==> src/rtl/jserial_alu_pkg.sv <==
// jserial_alu_pkg: shared opcodes and FSM state encoding for the bit-serial ALU.
package jserial_alu_pkg;
  localparam logic OP_ADD = 1'b0;
  localparam logic OP_CMP = 1'b1;
  typedef enum logic [1:0] {
    S_IDLE = 2'd0,
    S_RUN  = 2'd1,
    S_DONE = 2'd2
  } state_t;
endpackage

==> src/rtl/jserial_alu_jbitslice.sv <==
// jbitslice: one-bit ADD/CMP slice built from primitive gate cells, plus those cells.
module jxor (input logic a, input logic b, output logic y);
  assign y = a ^ b;
endmodule

module jand (input logic a, input logic b, output logic y);
  assign y = a & b;
endmodule

module jor (input logic a, input logic b, output logic y);
  assign y = a | b;
endmodule

module jnot (input logic a, output logic y);
  assign y = ~a;
endmodule

module jbitslice (
  input  logic a,
  input  logic b,
  input  logic carry,
  input  logic eq,
  input  logic al,
  output logic sum,
  output logic xo,
  output logic carry_next,
  output logic eq_next,
  output logic al_next
);
  logic cx, ab, nx, ea, eax;
  jxor u_x0 (.a(a),     .b(b),     .y(xo));
  jxor u_x1 (.a(xo),    .b(carry), .y(sum));
  jand u_a0 (.a(carry), .b(xo),    .y(cx));
  jand u_a1 (.a(a),     .b(b),     .y(ab));
  jor  u_o0 (.a(cx),    .b(ab),    .y(carry_next));
  jnot u_n0 (.a(xo),    .y(nx));
  jand u_a2 (.a(eq),    .b(nx),    .y(eq_next));
  // A wins at the first differing bit (MSB first) only while still equal above it
  jand u_a3 (.a(eq),    .b(a),     .y(ea));
  jand u_a4 (.a(ea),    .b(xo),    .y(eax));
  jor  u_o1 (.a(al),    .b(eax),   .y(al_next));
endmodule

==> src/rtl/jserial_alu.sv <==
// jserial_alu: bit-serial ADD/CMP sequencer stepping one shared slice over N bits.
module jserial_alu
  import jserial_alu_pkg::*;
#(
  parameter int N = 8
) (
  input  logic         wclk,
  input  logic         wrst_n,
  input  logic         wstart,
  input  logic         wop,
  input  logic [N-1:0] wa,
  input  logic [N-1:0] wb,
  input  logic         wci,
  output logic         wbusy,
  output logic         wdone,
  output logic [N-1:0] wc,
  output logic         wco,
  output logic         weq,
  output logic         wal
);
  localparam int KW = $clog2(N);
  localparam logic [KW-1:0] KMAX = KW'(N - 1);
  state_t state, state_n;
  logic [KW-1:0] k, i;
  logic [N-1:0] ra, rb, c;
  logic rop, carry, eq, al;
  logic sum, xo, carry_next, eq_next, al_next;
  // ADD walks LSB first, CMP walks MSB first
  assign i = rop == OP_CMP ? KMAX - k : k;
  jbitslice u_slice (
    .a(ra[i]), .b(rb[i]), .carry(carry), .eq(eq), .al(al),
    .sum(sum), .xo(xo), .carry_next(carry_next), .eq_next(eq_next), .al_next(al_next)
  );
  always_comb begin
    state_n = state == S_IDLE ? (wstart ? S_RUN : S_IDLE) :
              state == S_RUN  ? (k == KMAX ? S_DONE : S_RUN) : S_IDLE;
  end
  always_ff @(posedge wclk or negedge wrst_n) begin
    if (!wrst_n) begin
      state <= S_IDLE;
      k     <= '0;
      ra    <= '0;
      rb    <= '0;
      rop   <= OP_ADD;
      c     <= '0;
      carry <= 1'b0;
      eq    <= 1'b0;
      al    <= 1'b0;
    end else begin
      state <= state_n;
      if (state == S_IDLE && wstart) begin
        ra    <= wa;
        rb    <= wb;
        rop   <= wop;
        k     <= '0;
        c     <= '0;
        carry <= wop == OP_ADD ? wci : 1'b0;
        eq    <= wop == OP_CMP;
        al    <= 1'b0;
      end else if (state == S_RUN) begin
        c[i]  <= rop == OP_CMP ? xo : sum;
        carry <= rop == OP_ADD ? carry_next : carry;
        eq    <= eq_next;
        al    <= al_next;
        k     <= k == KMAX ? k : k + 1'b1;
      end
    end
  end
  assign wbusy = state != S_IDLE;
  assign wdone = state == S_DONE;
  assign wc    = c;
  assign wco   = rop == OP_ADD & carry;
  assign weq   = rop == OP_CMP & eq;
  assign wal   = rop == OP_CMP & al;
endmodule

==> config.mk <==
export PLATFORM = ihp-sg13g2
export DESIGN_NAME = jserial_alu
export DESIGN_NICKNAME = d
export VERILOG_FILES = /design/src/rtl/jserial_alu_pkg.sv /design/src/rtl/jserial_alu_jbitslice.sv /design/src/rtl/jserial_alu.sv
export SDC_FILE = /design/constraint.sdc
export NUM_CORES = 1
export LEC_CHECK = 0
export BUFFER_PORTS_ARGS = -buffer_cell sg13g2_buf_4
export CORE_MARGIN = 20
export CORE_UTILIZATION = 59
export CTS_BUF_LIST = sg13g2_buf_8
export DETAILED_ROUTE_END_ITERATION = 16
export GPL_ROUTABILITY_DRIVEN = 0
export HOLD_SLACK_MARGIN = 0.1
export PLACE_DENSITY = 0.83
export REMOVE_ABC_BUFFERS = 1
export SLEW_MARGIN = 20
export SYNTH_ARGS = -nofsm -noshare
export SYNTH_HDL_FRONTEND = slang
export SYNTH_SLANG_ARGS = --single-unit
==> constraint.sdc <==
create_clock -name wclk -period 1.85 [get_ports wclk]
set_input_delay 0.37 -clock wclk [delete_from_list [all_inputs] [get_ports wclk]]
set_output_delay 0.37 -clock wclk [all_outputs]
set_load 0.005 [all_outputs]
==> impl_metrics.json, run 1 <==
{
  "setup_tns_ns": 0,
  "maxSlewHeadroom_pct": 90.0,
  "grt_overflow": 0,
  "cp.required_ns": 1.90,
  "vias": 1794,
  "status": "completed",
  "grt_pass1_vias": 1849,
  "synth_comb_area_leader": "simple AND/OR/NAND/NOR gates",
  "initial_core_util_pct": 63.1,
  "numPortBuffers": 33,
  "core-area_sq_um": 6060,
  "htreeDepth": 3,
  "wl_per_cell_um": 24.5,
  "tap_cells": 0,
  "rsz0062_at_grt": "no",
  "yosysTopAreaCell": "dfrbpq_1",
  "final_cell_mix": "dfrbpq_1, buf_4, mux2_1, buf_1, nand2_1",
  "synthTopCellsByArea": "dfrbpq_1, mux2_1, buf_8",
  "p_sw_share_pct": 33.0,
  "num_io_pins": 34,
  "clk_latency_ns": 0.17,
  "startpoint_type": "flip-flop",
  "min_period_over_period_pct": 90.5,
  "cts_tree": "built",
  "cts_buffer_depth": 2,
  "drtPass1Iterations": 4,
  "final_antenna_net_count": 0,
  "total_power_mw": 3.82,
  "area_growth_pct": 16.2,
  "clk_pin_slew_ns": 0.03,
  "syn-mean-instance-area_sq_um": 16.8,
  "cts_buffers": 9,
  "yosysWarningCount": 1,
  "power.switching_mw": 1.26,
  "antenna_found_initial": 0,
  "worst_path_max_delay_cell": "dfrbpq_1",
  "synth.distinct_cells": 27,
  "syn_inst": 227,
  "cap_violations": 0,
  "drv_fanout": 0,
  "dieArea_sq_um": 14500,
  "synth-compound-area-share_pct": 12.9,
  "fillers": 279,
  "crit_type": "flip-flop to flip-flop",
  "cp_max_fo": 8,
  "post-dp-hpwl_um": 5380,
  "antenna-diode-count": 0,
  "min_path_type": "flip-flop to flip-flop",
  "seqPwrFrac_pct": 41.5,
  "clock-sinks": 33,
  "power.internal_mw": 2.56,
  "die_w_um": 121,
  "synth_xor_area_share_pct": 0,
  "synth_mux_area_share_pct": 10.9,
  "grt_max_degree": 9,
  "ys_seq_area_share_pct": 42.3,
  "path_cells": "buf_2 -> buf_2 -> nand3b_1 -> nand3_1 -> a22oi_1 -> or2_1 -> a21o_1 -> buf_2 -> and4_1 -> nor3_2",
  "clock_skew_ns": 0.00356,
  "finalMaxSlewViolations": 0,
  "crit_path_end_kind": "flip-flop",
  "final_hold_viol_count": 0,
  "track_usage_pct": 7.17,
  "synth_area_sq_um": 3820,
  "drt_iter0_drc": 118,
  "worstMarginPinSlew_ns": 0.252,
  "worstPathArrival_ns": 1.73,
  "critPathMaxStageDelay_ns": 0.27,
  "setup_viol": 0,
  "viasPerCell": 6.32,
  "p_leak_nw": 132,
  "p_comb_share_pct": 43.4,
  "drive_gt1_share_pct": 18.7,
  "power_density_nw_per_um2": 859,
  "final_nets": 300,
  "fmax_mhz": 597,
  "cts_root_buf": "buf_8",
  "totalWireLength_um": 6970,
  "rows": 20,
  "crit_top_cell": "buf_2",
  "finalCriticalPeriod_ns": 1.67,
  "drc": 0,
  "grt_pass1_wl_um": 11400,
  "die_y_um": 121,
  "synthSimpleGateAreaFrac_pct": 25.2,
  "clkPwrFrac_pct": 15.2,
  "hold_buffers": 0,
  "ir_drop_uv": 15100,
  "synth_top_cell_area_share_pct": 42.3,
  "ys_ff_latch": 33
}
-- final timing paths --
path	startpoint	to	slack, ns	cells past startpoint
setup reg to reg	k[2]	wc[6]	0.18	10
hold reg to reg	al	al	0.30	2
setup / recovery	k[2]	wc[6]	0.18	10
max in group asynchronous	wrst_n	ra[4]	1.13	2
min in group asynchronous	wrst_n	wc[2]	0.41	1
hold / removal	al	al	0.30	2
-- Yosys cell counts (all sizes together) --
cell,count
nand4,2
nor2,15
nand2,18
a22oi,15
nand2b,5
and3,1
nand3,9
mux2,23
dfrbpq,33
nor2b,8
o21ai,15
or2,1
nor3,9
a21oi,14
a21o,5
buf,18
inv,5
and4,9
and2,10
nand3b,12
-- power by group through the flow --
stage                     sequential [mW]  clock, mW  combinational [mW]
after floorplan                      1.60          0                1.05
after global placement               1.58          0                1.57
after detailed placement             1.60          0                1.62
after CTS                            1.59      0.587                1.63
after global routing                 1.62      0.617                1.80
final                                1.58      0.579                1.66
-- logic make-up (layout without fill, tap and decap cells) --
| logic type | after synthesis | in the layout |
|---|---|---|
| AND/OR/NAND/NOR | 99 | 99 |
| flip-flops | 33 | 33 |
| multiplexers | 23 | 23 |
| AO/OA/AOI/OAI | 49 | 49 |
| buffers and inverters | 23 | 80 |
-- worst max-delay path: cells and delay by family (launching register included) --
| family | cells | cell delay [ns] |
|---|---|---|
| AO/OA/AOI/OAI | 2 | 0.30 |
| buffers and inverters | 3 | 0.46 |
| flip-flops | 1 | 0.27 |
| AND/OR/NAND/NOR | 5 | 0.53 |
-- layout make-up --
type / count / area, sq um / area share (%)
multi-input combinational: 171 / 1880 / 42.2
timing repair buffer: 59 / 675 / 15.2
clock buffer: 9 / 212 / 4.78
inverter: 5 / 27.2 / 0.612
clock inverter: 7 / 38.1 / 0.857
sequential: 33 / 1620 / 36.4
-- stage by stage --
stage / hold WS, ns / cell area (sq um) / instances / utilization [%] / worst slack (ns)
after floorplan: 0.261 / 3520 / 209 / - / 0.238
after global placement: 0.282 / 4190 / 268 / 69.2 / 0.227
after detailed placement: 0.295 / 4190 / 268 / 69.2 / 0.189
after CTS: 0.302 / 4440 / 284 / 73.3 / 0.173
after global routing: 0.308 / 4450 / 284 / 73.4 / 0.0316
final: 0.301 / 4450 / 284 / 73.4 / 0.176
-- state kept, by name, indices dropped and copies added (netlist names) --
name   cells
ra         8
wc         8
eq         1
k          3
rop        1
al         1
rb         8
state      2
carry      1
-- per-layer routing --
metal	wire, um	track usage, %
Metal5	3	0
Metal4	147	0
Metal3	3230	11.7
Metal2	3590	17.7
-- timing repair --
item,CTS,global route
setup buffers,0,0
setup endpoints to repair,0,1
gates resized for setup,0,1
Note: power is estimated with default switching activity, not from simulation.
==> run 2: changes to the inputs <==
- RECOVER_POWER: not set -> 100
==> impl_metrics.json, run 2 (synthesized netlist as in run 1, its figures left out) <==
{
  "p_comb_share_pct": 42.9,
  "viasPerCell": 6.38,
  "antenna_found_initial": 0,
  "clkPwrFrac_pct": 15.3,
  "rrSetupSlack_ns": 0.17,
  "clock-sinks": 33,
  "drc": 0,
  "die_w_um": 121,
  "ir_drop_uv": 10000,
  "final_util_pct": 73.0,
  "min_path_type": "flip-flop to flip-flop",
  "rsz0062_at_grt": "no",
  "status": "completed",
  "clock_skew_ns": 0.00375,
  "worstPathArrival_ns": 1.71,
  "num_io_pins": 34,
  "worstMarginPinSlew_ns": 0.254,
  "placed_area_sq_um": 4190,
  "totalWireLength_um": 7000,
  "holdPathEnd": "al",
  "numPortBuffers": 33,
  "hp-start": "al",
  "fmax_mhz": 596,
  "core-area_sq_um": 6060,
  "worst_slack_ns": 0.173,
  "critPathMaxStageDelay_ns": 0.25,
  "worst_path_max_delay_cell": "dfrbpq_1",
  "reg2reg_to": "wc[1]",
  "p_sw_share_pct": 32.9,
  "drtPass1Iterations": 4,
  "path_cells": "buf_1 -> nand3b_1 -> nand2_1 -> a22oi_1 -> nand4_1 -> a21o_1 -> buf_2 -> and4_1 -> nor3_1",
  "tap_cells": 0,
  "cp_max_fo": 8,
  "cts_buffers": 9,
  "startpoint_type": "flip-flop",
  "dieArea_sq_um": 14500,
  "setup_viol": 0,
  "final_nets": 300,
  "setup_tns_ns": 0,
  "cts_tree": "built",
  "antenna-diode-count": 0,
  "grt_pass1_vias": 1849,
  "r2r_cells": 9,
  "track_usage_pct": 7.17,
  "clk_latency_ns": 0.17,
  "drv_fanout": 0,
  "final_common_cell": "dfrbpq_1",
  "die_y_um": 121,
  "final_hold_viol_count": 0,
  "grt_overflow": 0,
  "vias": 1811,
  "drt_iter0_drc": 114,
  "cts_root_buf": "buf_8",
  "place_ws_ns": 0.189,
  "hold_depth": 2,
  "fin_area_sq_um": 4430,
  "finalMaxSlewViolations": 0,
  "min_period_over_period_pct": 90.7,
  "seqPwrFrac_pct": 41.8,
  "drive_gt1_share_pct": 13.0,
  "crit_path_end_kind": "flip-flop",
  "wl_per_cell_um": 24.6,
  "cap_violations": 0,
  "r2r_start": "k[1]",
  "cts_buffer_depth": 2,
  "cp.required_ns": 1.88,
  "clk_pin_slew_ns": 0.03,
  "htreeDepth": 3,
  "rows": 20,
  "final_antenna_net_count": 0,
  "power.internal_mw": 2.54,
  "power.switching_mw": 1.24,
  "area_growth_pct": 15.7,
  "finalCriticalPeriod_ns": 1.68,
  "post-dp-hpwl_um": 5380,
  "grt_pass1_wl_um": 11400,
  "initial_core_util_pct": 63.1,
  "p_leak_nw": 130,
  "crit_type": "flip-flop to flip-flop",
  "final_cell_mix": "dfrbpq_1, mux2_1, buf_1, buf_4, nand2_1",
  "power_density_nw_per_um2": 855,
  "maxSlewHeadroom_pct": 89.9,
  "grt_max_degree": 9
}
-- run 2: cell types whose count changed in the layout (fill, tap and decap cells not counted), sizes merged --
cell,delta
buf,-13
dlygate4sd2,+13
-- run 2: metal layers --
metal	track usage (%)	routed length (um)	vias to the layer above
Metal5	0	0	-
Metal4	0	184	0
Metal3	11.7	3250	37
Metal2	17.7	3560	828
Metal1	-	-	946
-- run 2: final cells by class --
class                      instances  area (sq um)
clock buffer                       9           212
clock inverter                     7          38.1
fill                             282          1630
inverter                           5          27.2
multi-input combinational        171          1860
sequential                        33          1620
timing repair buffer              59           668
-- run 2: critical path, delay by kind of cell (launching register included) --
kind            cells  cell delay (ns)
simple gates        5             0.59
compound gates      2             0.37
buf+inv             2             0.33
flops               1             0.25
-- run 2: timing repair --
item                       in CTS  in global routing
setup endpoints to repair       0                  1
gates resized for setup         0                  1
setup buffers                   0                  0
hold buffers                    0                  0
-- run 2: worst max-delay path by stage --
stage          start    end  slack [ns]  cells after the start
2_1_floorplan   k[2]  wc[7]        0.24                      7
3_3_place_gp    k[0]  wc[7]        0.23                     10
3_5_place_dp    k[0]  wc[6]        0.19                     10
4_1_cts         k[0]  wc[1]        0.17                     10
5_1_grt         k[2]  wc[1]        0.03                     10
6_report        k[1]  wc[1]        0.17                      9
-- run 2: power groups by stage --
stage | registers (mW) | logic (mW) | clock network, mW
finish | 1.58 | 1.62 | 0.578
global route | 1.61 | 1.76 | 0.617
CTS | 1.59 | 1.63 | 0.587
detailed placement | 1.60 | 1.62 | 0
global placement | 1.58 | 1.57 | 0
floorplan | 1.60 | 1.05 | 0
-- run 2: per-stage QoR --
| stage | cells | hold slack, ns | total power [mW] |
|---|---|---|---|
| after floorplan | 209 | 0.261 | 2.64 |
| after global placement | 268 | 0.282 | 3.15 |
| after detailed placement | 268 | 0.295 | 3.21 |
| after CTS | 284 | 0.302 | 3.81 |
| after global routing | 284 | 0.308 | 3.99 |
| final | 284 | 0.296 | 3.78 |
